$ cat src/rtl/minesweeper_ctrl.sv
// Minesweeper game controller: moves the cursor, toggles flags against the mine budget,
// reveals cells and tracks loss and win between the debounced buttons and board memory.
module minesweeper_ctrl #(
    parameter int ROWS  = 8,
    parameter int COLS  = 8,
    parameter int MINES = 10,
    parameter int RW    = $clog2(ROWS),
    parameter int CW    = $clog2(COLS),
    parameter int NW    = $clog2(ROWS*COLS+1)
) (
    input  logic          clk,
    input  logic          rst,
    input  logic          board_ready,
    input  logic          btn_up,
    input  logic          btn_down,
    input  logic          btn_left,
    input  logic          btn_right,
    input  logic          btn_reveal,
    input  logic          btn_flag,
    input  logic          cell_mine,
    input  logic          cell_flag,
    input  logic          cell_open,
    output logic [RW-1:0] cur_row,
    output logic [CW-1:0] cur_col,
    output logic          wr_en,
    output logic          wr_flag,
    output logic          wr_open,
    output logic [NW-1:0] flags_left,
    output logic [NW-1:0] opened,
    output logic          busy,
    output logic          game_over,
    output logic          win
);

    // state | meaning
    // IDLE  | waiting for board loader
    // PLAY  | accepting buttons
    // MOVE  | stepping cursor in latched direction
    // FLAG  | toggling flag at cursor
    // CHECK | deciding what a reveal does
    // OPEN  | opening a safe cell
    // LOSE  | mine revealed, waits for restart
    // WIN   | all safe cells opened, waits for restart
    typedef enum logic [2:0] {
        S_IDLE, S_PLAY, S_MOVE, S_FLAG, S_CHECK, S_OPEN, S_LOSE, S_WIN
    } state_t;

    typedef enum logic [1:0] {D_UP, D_DOWN, D_LEFT, D_RIGHT} dir_t;

    localparam logic [NW-1:0] SAFE_N  = NW'(ROWS*COLS - MINES);
    localparam logic [NW-1:0] MINES_N = NW'(MINES);
    localparam logic [RW-1:0] ROW_MAX = RW'(ROWS - 1);
    localparam logic [CW-1:0] COL_MAX = CW'(COLS - 1);

    state_t state;
    dir_t   dir;

    always_ff @(posedge clk) begin
        if (!rst) begin
            state      <= S_IDLE;
            dir        <= D_UP;
            cur_row    <= '0;
            cur_col    <= '0;
            flags_left <= MINES_N;
            opened     <= '0;
        end else begin
            case (state)
                S_IDLE: if (board_ready) state <= S_PLAY;
                S_PLAY: begin
                    if (btn_reveal) begin
                        state <= S_CHECK;
                    end else if (btn_flag) begin
                        state <= S_FLAG;
                    end else if (btn_up || btn_down || btn_left || btn_right) begin
                        state <= S_MOVE;
                        if (btn_up)        dir <= D_UP;
                        else if (btn_down) dir <= D_DOWN;
                        else if (btn_left) dir <= D_LEFT;
                        else               dir <= D_RIGHT;
                    end
                end
                S_MOVE: begin
                    case (dir)
                        D_UP:    cur_row <= (cur_row == '0)      ? ROW_MAX : cur_row - RW'(1);
                        D_DOWN:  cur_row <= (cur_row == ROW_MAX) ? '0      : cur_row + RW'(1);
                        D_LEFT:  cur_col <= (cur_col == '0)      ? COL_MAX : cur_col - CW'(1);
                        default: cur_col <= (cur_col == COL_MAX) ? '0      : cur_col + CW'(1);
                    endcase
                    state <= S_PLAY;
                end
                S_FLAG: begin
                    if (!cell_open) begin
                        if (cell_flag) begin
                            if (flags_left < MINES_N) flags_left <= flags_left + NW'(1);
                        end else if (flags_left != '0) begin
                            flags_left <= flags_left - NW'(1);
                        end
                    end
                    state <= S_PLAY;
                end
                S_CHECK: begin
                    if (cell_open || cell_flag) state <= S_PLAY;
                    else if (cell_mine)         state <= S_LOSE;
                    else                        state <= S_OPEN;
                end
                S_OPEN: begin
                    if (opened < SAFE_N) opened <= opened + NW'(1);
                    state <= (opened + NW'(1) == SAFE_N) ? S_WIN : S_PLAY;
                end
                S_LOSE, S_WIN: begin
                    if (btn_reveal) begin
                        state      <= S_IDLE;
                        cur_row    <= '0;
                        cur_col    <= '0;
                        flags_left <= MINES_N;
                        opened     <= '0;
                    end
                end
                default: state <= S_IDLE;
            endcase
        end
    end

    // Write strobes are gated by rst so no board write escapes on a reset edge.
    always_comb begin
        wr_en   = 1'b0;
        wr_flag = 1'b0;
        wr_open = 1'b0;
        if (rst) begin
            case (state)
                S_FLAG: begin
                    if (!cell_open) begin
                        if (cell_flag) begin
                            wr_en = 1'b1;
                        end else if (flags_left != '0) begin
                            wr_en   = 1'b1;
                            wr_flag = 1'b1;
                        end
                    end
                end
                S_OPEN: begin
                    wr_en   = 1'b1;
                    wr_open = 1'b1;
                end
                default: ;
            endcase
        end
    end

    assign busy      = (state != S_PLAY);
    assign game_over = (state == S_LOSE);
    assign win       = (state == S_WIN);

endmodule

$ cat config.mk
export PLATFORM = ihp-sg13g2
export DESIGN_NAME = minesweeper_ctrl
export DESIGN_NICKNAME = d
export VERILOG_FILES = /design/src/rtl/minesweeper_ctrl.sv
export SDC_FILE = /design/constraint.sdc
export NUM_CORES = 1
export LEC_CHECK = 0
export BUFFER_PORTS_ARGS = -buffer_cell sg13g2_buf_2
export CAP_MARGIN = 30
export CELL_PAD_IN_SITES_DETAIL_PLACEMENT = 1
export CELL_PAD_IN_SITES_GLOBAL_PLACEMENT = 1
export CORE_MARGIN = 24
export CORE_UTILIZATION = 39
export CTS_CLUSTER_SIZE = 6
export DETAILED_ROUTE_END_ITERATION = 10
export PLACE_DENSITY = 0.82
export SLEW_MARGIN = 10
export SYNTH_ARGS = -nofsm -noshare
export SYNTH_HDL_FRONTEND = slang
export SYNTH_SLANG_ARGS = --single-unit
export TNS_END_PERCENT = 50
$ cat constraint.sdc
create_clock -name clk -period 1.3 [get_ports clk]
set_clock_uncertainty 0.2 [all_clocks]
set_input_delay 0.065 -clock clk [delete_from_list [all_inputs] [get_ports clk]]
set_output_delay 0.065 -clock clk [all_outputs]
set_load 0.05 [all_outputs]
==> results of run 1 <==
[logic make-up after synthesis]
kind of cell,after synthesis,share of synthesized area
and+or+nand+nor,110,0.3398
AOI/OAI and AO/OA,50,0.1541
DFF,25,0.3855
buffers and inverters,20,0.06682
xor gates and xnor gates,5,0.02285
muxes,5,0.02856
other,1,0.002285
[critical path, stage by stage, from the launching register on]
cell and delay, ps:
dfrbpq_2 210, nor4_2 170, and3_1 160, buf_2 80, o21ai_1 70, and2_1 100
buf_8 90
[cell type report]
| class | instances | area [sq um] | area share |
|---|---|---|---|
| clock buffers | 5 | 72.58 | 0.01666 |
| flip-flops and latches | 25 | 1246 | 0.2861 |
| repair buffers | 91 | 930.8 | 0.2137 |
| clock inverters | 3 | 16.33 | 0.003748 |
| inverters | 10 | 67.13 | 0.01541 |
| multi-input cells | 170 | 1842 | 0.4227 |
| tie cells | 25 | 181.4 | 0.04165 |
[metal layers]
layer	routed length, um	vias to the layer above	track usage	part of all wire
Metal3	3277	62	0.07503	0.38
Metal2	5131	927	0.1573	0.59
Metal1	-	994	-	-
Metal4	324	0	0	0.037
Metal5	0	-	0	0
[layout by cell type (no fill, tap or decap), types with 8 or more instances in the layout]
cell type,instances
a21oi_1,18
and2_1,11
buf_1,32
buf_2,43
dfrbpq_1,13
dfrbpq_2,12
inv_1,12
nand2_1,14
nand3_1,8
nand4_1,9
nor2_1,15
nor2b_1,8
o21ai_1,18
tiehi,25
[power by group through the flow]
stage          clock [mW]  sequential (mW)  combinational, mW
2_1_floorplan           0             1.20              0.312
4_1_cts             0.350             1.15              0.514
6_report            0.342             1.15              0.611
3_5_place_dp            0             1.16              0.488
3_3_place_gp            0             1.16              0.473
5_1_grt             0.378             1.16              0.657
[stage by stage]
stage                     hold WS, ps  cell area [sq um]
after floorplan                 11.19               3373
after global placement          100.7               3834
after detailed placement        106.7               3834
after CTS                       18.57               4113
after global routing            37.48               4356
final                           36.11               4356
[sequential cells by signal, indices dropped and copies added, names as in the netlist]
register and count:
cur_row 3, opened 7, state 3, dir 2, flags_left 7, cur_col 3
[what timing repair did]
action,CTS,global route
endpoints found under the setup margin,20,27
setup buffers,3,10
pin swaps,3,18
cloned,0,0
endpoints found under the hold margin,5,0
gates resized for setup,13,36
hold buffers,7,0
[final timing paths]
path | start | end | slack (ps) | cells after the start
worst max-delay path | flags_left[3]$_SDFFE_PN1P_ | wr_en | -50 | 6
worst min-delay path | rst | flags_left[3]$_SDFFE_PN1P_ | 40 | 3
worst max register to register | flags_left[3]$_SDFFE_PN1P_ | flags_left[2]$_SDFFE_PN0P_ | -50 | 6
worst min register to register | cur_col[2]$_SDFFE_PN0P_ | cur_col[2]$_SDFFE_PN0P_ | 120 | 2
==> results.cfg, run 1 <==
[yosys]
yosys.area.top_type = dfrbpq_1
synth_most_common_cell = dfrbpq_1
synth_commonest_cells = 25 x dfrbpq_1, 21 x a21oi_1, 18 x o21ai_1
synth_flop_cell = dfrbpq_1
yosysSeqAreaShare = 0.3855
synth_area_leaders = dfrbpq_1 39%, a21oi_1 6.0%, o21ai_1 5.1%
ys_ff_latch = 25
yosysTopAreaCellShare = 0.3855
synthDistinctLibCells = 33
synthCells = 216
yosys_warnings = 1
avgSynthCellArea_sq_um = 14.71
syn_area_sq_mm = 0.003177

[place]
dp_cells = 302
preCtsSetupSlack_ps = -37.89
port_buffers = 37
place_congestion = 0.4918
post-dp-hpwl_um = 5969

[sta]
period_needed_ps = 1352
drv_slew = 0
setup_ws_ps = -52.28
tightest_slew_ps = 311.5
setup_tns_ps = -405.3
finalCritPeriodShare = 1.040
setup_viol_count_final = 12
fmax_mhz = 739.5
rsz0062_at_grt = true
relSlewSlack = 0.8758
finalHoldViolCount = 0
drv_fanout = 0

[drt]
drtPass1Iterations = 4
drc = 0
wirelength_um = 8732
ant_nets = 0
via_per_inst = 6.027
via_count = 1983
wl_per_cell_um = 26.54
drtIter0Drc = 84

[power_and_ir_drop]
swShare = 0.2776
seqPwrFrac = 0.548
p_total_mw = 2.107
switchingPower_mw = 0.5849
p_int_mw = 1.522
pwr-share-clk = 0.162
p_leak_nw = 203.5
ir_drop_mv = 3.360
comb_power_share = 0.290
power_density_mw_per_mm2 = 483.6

[run_status]
violations = setup timing
status = complete, but fails checks

[layout]
antenna_cells = 0
nFillCells = 581
drive_gt1_frac = 0.2827
fin_util = 0.5553
nNetsFinal = 340
areaGrowthSynthToFinish_pct = 37.12
fin_cells = 329

[setup_path]
crit_required_ps = 1030
worstSetupStartpointType = flip-flop
path_class = reg2out
cp.arrival_ps = 1090
cp_max_fo = 4
end_kind = output port

[global_routing]
grt_first_pass_wirelength_um = 12200
antenna_found_initial = 0
grt_pass1_vias = 1888
grt_usage = 0.05557
overflow = 0
grt_max_degree = 9

[floorplan]
num_io_pins = 38
dieArea_sq_mm = 0.01911
rows = 23
die_w_um = 138.3
tap_cells = 0
die_y_um = 138.3
core-area_sq_mm = 0.007845
initial_core_util = 0.4049

[clock_tree]
cts_tree = done
cts-root-buf = buf_4
cts_max_level = 2
clk_path_buf_depth = 2
numCtsBuffers = 5
clk_pin_slew_ps = 50
clkLatencyLatePin_ps = 200
cts.sinks = 25

[worst_hold_path]
hold_class = in2reg

[job]
maxCapViolations = 0
Power figures use the tool's default switching activity.
==> run 2, diff against run 1 <==
Settings changed: TNS_END_PERCENT 50 to 10.
==> results.cfg, run 2 (synthesis results as in run 1) <==
[place]
dp_cells = 312
place_congestion = 0.4936
port_buffers = 37
post-dp-hpwl_um = 6280

[setup_path]
worstSetupStartpointType = input pin
cp.arrival_ps = 1210
cp_max_fo = 4
path_class = in2reg
reg2reg_from = flags_left[1]$_SDFFE_PN1P_
crit_required_ps = 1180
r2r_slack_ps = -10
r2r_end = flags_left[1]$_SDFFE_PN1P_
reg2regPathDepth = 8
end_kind = flip-flop

[floorplan]
die_w_um = 138.3
num_io_pins = 38
rows = 23
initial_core_util = 0.4049
core-area_sq_mm = 0.007845
die_y_um = 138.3
dieArea_sq_mm = 0.01911
tap_cells = 0

[clock_tree]
numCtsBuffers = 5
cts_max_level = 2
cts_tree = done
cts-root-buf = buf_4
cts.sinks = 25
clkLatencyLatePin_ps = 200
clk_pin_slew_ps = 50
clk_path_buf_depth = 2

[layout]
multi_input_area_sq_mm = 0.001811
drive_gt1_frac = 0.2328
seq_area_sq_mm = 0.001232
nFillCells = 586
antenna_cells = 0
final_common_cell = buf_2
fin_cells = 335
top_regs = flags_left x7, opened x7
nNetsFinal = 346
mostFrequentLayoutCells = 44 x buf_2, 39 x buf_1, 25 x tiehi
areaGrowthSynthToFinish_pct = 35.81

[sta]
setup_viol_count_final = 6
finalHoldViolCount = 0
drv_slew = 0
drv_fanout = 0
finalCritPeriodShare = 1.026
rsz0062_at_grt = true
fmax_mhz = 749.4
setup_ws_ps = -34.33
relSlewSlack = 0.8942
period_needed_ps = 1334
tightest_slew_ps = 265.2

[global_routing]
grt_pass1_vias = 1948
grt_usage = 0.05900
overflow = 0
antenna_found_initial = 0
grt_max_degree = 9
grt_first_pass_wirelength_um = 12790

[power_and_ir_drop]
power_density_mw_per_mm2 = 479.5
ir_drop_mv = 4.254
comb_power_share = 0.284
p_leak_nw = 203.3
switchingPower_mw = 0.5628
seqPwrFrac = 0.557
p_int_mw = 1.506
swShare = 0.2720
p_total_mw = 2.069
pwr-share-clk = 0.160

[drt]
wl_per_cell_um = 24.95
wl_metal2_um = 5041
drc = 0
via_count = 1904
route.metal4.wl_um = 218
drtIter0Drc = 153
via_per_inst = 5.684
wirelength_um = 8358
dr_wl_metal3_um = 3089
drtPass1Iterations = 4
ant_nets = 0

[run_status]
status = complete, but fails checks
violations = setup timing

[worst_hold_path]
hold_path_depth = 4
hold_class = in2reg
holdCritStartpoint = btn_reveal
min_to = flags_left[2]$_SDFFE_PN0P_

[job]
maxCapViolations = 0
-- run 2: worst max path at each step --
stage                               start                    endpoint  cells past startpoint
6_report                           btn_up       state[2]$_SDFFE_PN0P_                      6
4_1_cts        flags_left[0]$_SDFFE_PN0P_                       wr_en                      6
5_1_grt                            btn_up       state[2]$_SDFFE_PN0P_                      6
3_5_place_dp   flags_left[2]$_SDFFE_PN0P_  flags_left[0]$_SDFFE_PN0P_                      6
3_3_place_gp   flags_left[2]$_SDFFE_PN0P_  flags_left[0]$_SDFFE_PN0P_                      6
2_1_floorplan  flags_left[1]$_SDFFE_PN1P_  flags_left[2]$_SDFFE_PN0P_                      7
-- run 2: worst max-delay path, stage by stage --
cell,delay (ps)
dlygate4sd3_1,370
buf_2,90
nor4_1,250
a221oi_1,200
o21ai_1,160
a21oi_1,70
-- run 2: routing by layer --
layer   up-vias  share of wire  GRT usage
Metal4        2          0.026   0.001197
Metal2      857           0.60     0.1676
Metal3       42           0.37    0.07831
Metal5        -        0.00096          0
Metal1     1003              -          -
-- run 2: area by class of cell --
class / count / share of cell area
clock buffer: 5 / 0.01682
clock inverter: 3 / 0.003785
inverter: 10 / 0.01556
tie: 25 / 0.04205
timing repair buffer: 97 / 0.2166
sequential: 25 / 0.2855
multi-input combinational: 170 / 0.4197
-- run 2: stage by stage --
step / hold WS, ps / area [sq um] / setup slack (ps) / util / TNS, ps
2_1_floorplan: 11.19 / 3362 / -188.2 / - / -794.6
3_3_place_gp: 77.03 / 3894 / 24.70 / 0.4963 / 0
3_5_place_dp: 76.61 / 3894 / -57.09 / 0.4963 / -199.1
4_1_cts: 6.343 / 4157 / -23.61 / 0.5298 / -51.21
5_1_grt: 57.12 / 4315 / -104.7 / 0.5500 / -1189
6_report: 47.53 / 4315 / -34.33 / 0.5500 / -99.10
-- run 2: power groups by stage --
stage / clock network, mW / logic [mW] / registers, mW
after detailed placement: 0 / 0.502 / 1.16
after CTS: 0.338 / 0.522 / 1.15
after global placement: 0 / 0.486 / 1.15
after floorplan: 0 / 0.312 / 1.20
final: 0.330 / 0.587 / 1.15
after global routing: 0.367 / 0.638 / 1.16
-- run 2: timing repair --
action / CTS / global route
pin swaps: 4 / 8
endpoints found under the hold margin: 6 / 0
hold buffers: 8 / 0
resized for setup: 8 / 25
setup buffers: 2 / 5
setup endpoints to repair: 17 / 28
==> run 3, diff against run 2 <==
Settings changed: RECOVER_POWER from default to 100.
==> results.cfg, run 3 (synthesis results as in run 1) <==
[layout]
antenna_cells = 0
areaGrowthSynthToFinish_pct = 34.44
fin_area_sq_mm = 0.004271
drive_gt1_frac = 0.1672
mostFrequentLayoutCells = 60 x buf_1, 25 x tiehi, 23 x buf_2
fin_util = 0.5444
nFillCells = 593
top_regs = flags_left x7, opened x7
final_common_cell = buf_1
nNetsFinal = 346

[sta]
drv_fanout = 0
holdWs_ps = 46.59
drv_slew = 0
setup_ws_ps = -20.18
tightest_slew_ps = 263.9
period_needed_ps = 1320
relSlewSlack = 0.8948
rsz0062_at_grt = true
fmax_mhz = 757.5
finalCritPeriodShare = 1.016
setup_tns_ps = -49.21
finalHoldViolCount = 0
setup_viol_count_final = 4

[global_routing]
grtUsagemetal4 = 0.001197
overflow = 0
grt_pass1_vias = 1948
grt_first_pass_wirelength_um = 12790
grt_usage = 0.05900
metal2_usage = 0.1676
use_metal3 = 0.07831
grt_max_degree = 9
grt_busiest_layer = Metal2
antenna_found_initial = 0

[drt]
route.metal4.wl_um = 275
ant_nets = 0
drtPass1Iterations = 4
wirelength_um = 8357
via_count = 1893
via_per_inst = 5.651
dr_wl_metal3_um = 3102
wl_metal2_um = 4979
drtIter0Drc = 129
wl_per_cell_um = 24.95
drc = 0

[run_status]
status = complete, but fails checks
violations = setup timing

[floorplan]
num_io_pins = 38
dieArea_sq_mm = 0.01911
tap_cells = 0
die_w_um = 138.3
initial_core_util = 0.4049
die_y_um = 138.3
core-area_sq_mm = 0.007845
rows = 23

[place]
preCtsSetupSlack_ps = -57.09
place_congestion = 0.4936
placed_area_sq_mm = 0.003894
post-dp-hpwl_um = 6280
port_buffers = 37

[power_and_ir_drop]
power_density_mw_per_mm2 = 482.4
p_leak_nw = 204.3
ir_drop_mv = 5.569

[clock_tree]
cts_tree = done
cts.sinks = 25
clk_pin_slew_ps = 50
cts-root-buf = buf_4
clkLatencyLatePin_ps = 200
cts_max_level = 2
numCtsBuffers = 5
clk_path_buf_depth = 2

[setup_path]
cp_max_fo = 3
path_class = reg2out
worstSetupStartpointType = flip-flop
crit_required_ps = 1030
end_kind = output port
cp.arrival_ps = 1060

[worst_hold_path]
hold_class = in2reg

[job]
maxCapViolations = 0
## run 3: path summary, 6_finish.rpt
| path | from | endpoint | slack [ps] | cells after the start |
|---|---|---|---|---|
| worst min-delay path | btn_reveal | flags_left[2]$_SDFFE_PN0P_ | 50 | 4 |
| worst min register to register | cur_col[2]$_SDFFE_PN0P_ | cur_col[2]$_SDFFE_PN0P_ | 120 | 2 |
| worst max register to register | flags_left[1]$_SDFFE_PN1P_ | flags_left[1]$_SDFFE_PN1P_ | -10 | 8 |
| worst max-delay path | flags_left[1]$_SDFFE_PN1P_ | wr_en | -20 | 6 |
## run 3: cell type report
class | count | area [sq um] | share of cell area
clock buffer | 5 | 72.58 | 0.01699
inverter | 10 | 67.13 | 0.01572
sequential | 25 | 1232 | 0.2884
clock inverter | 3 | 16.33 | 0.003823
timing repair buffer | 97 | 896.3 | 0.2099
multi-input combinational | 170 | 1805 | 0.4227
tie | 25 | 181.4 | 0.04248
## run 3: through the flow
step,std cells,power [mW]
after global routing,335,2.152
after global placement,312,1.640
after CTS,330,2.006
after floorplan,240,1.507
after detailed placement,312,1.660
final,335,2.060
## run 3: timing repair
item / in CTS / in global routing
resized for setup: 8 / 25
setup buffers: 2 / 5
hold endpoints to repair: 6 / 0
hold buffers: 8 / 0
pin swaps: 4 / 8
endpoints found under the setup margin: 17 / 28
## run 3: critical path, cell delays in order (launching register included)
cell,delay (ps)
dfrbpq_2,200
nor4_2,170
and3_1,170
buf_2,80
o21ai_1,60
and2_1,100
buf_8,90
## run 3: routing by layer
| layer | up-vias | part of all wire |
|---|---|---|
| Metal5 | - | 0 |
| Metal3 | 45 | 0.37 |
| Metal1 | 1004 | - |
| Metal4 | 0 | 0.033 |
| Metal2 | 844 | 0.60 |
## run 3: where the power goes
group          internal (mW)  total, mW  switching [mW]
registers               1.10       1.15          0.0472
logic                  0.242      0.575           0.333
clock network          0.150      0.333           0.184
total                   1.50       2.06           0.564
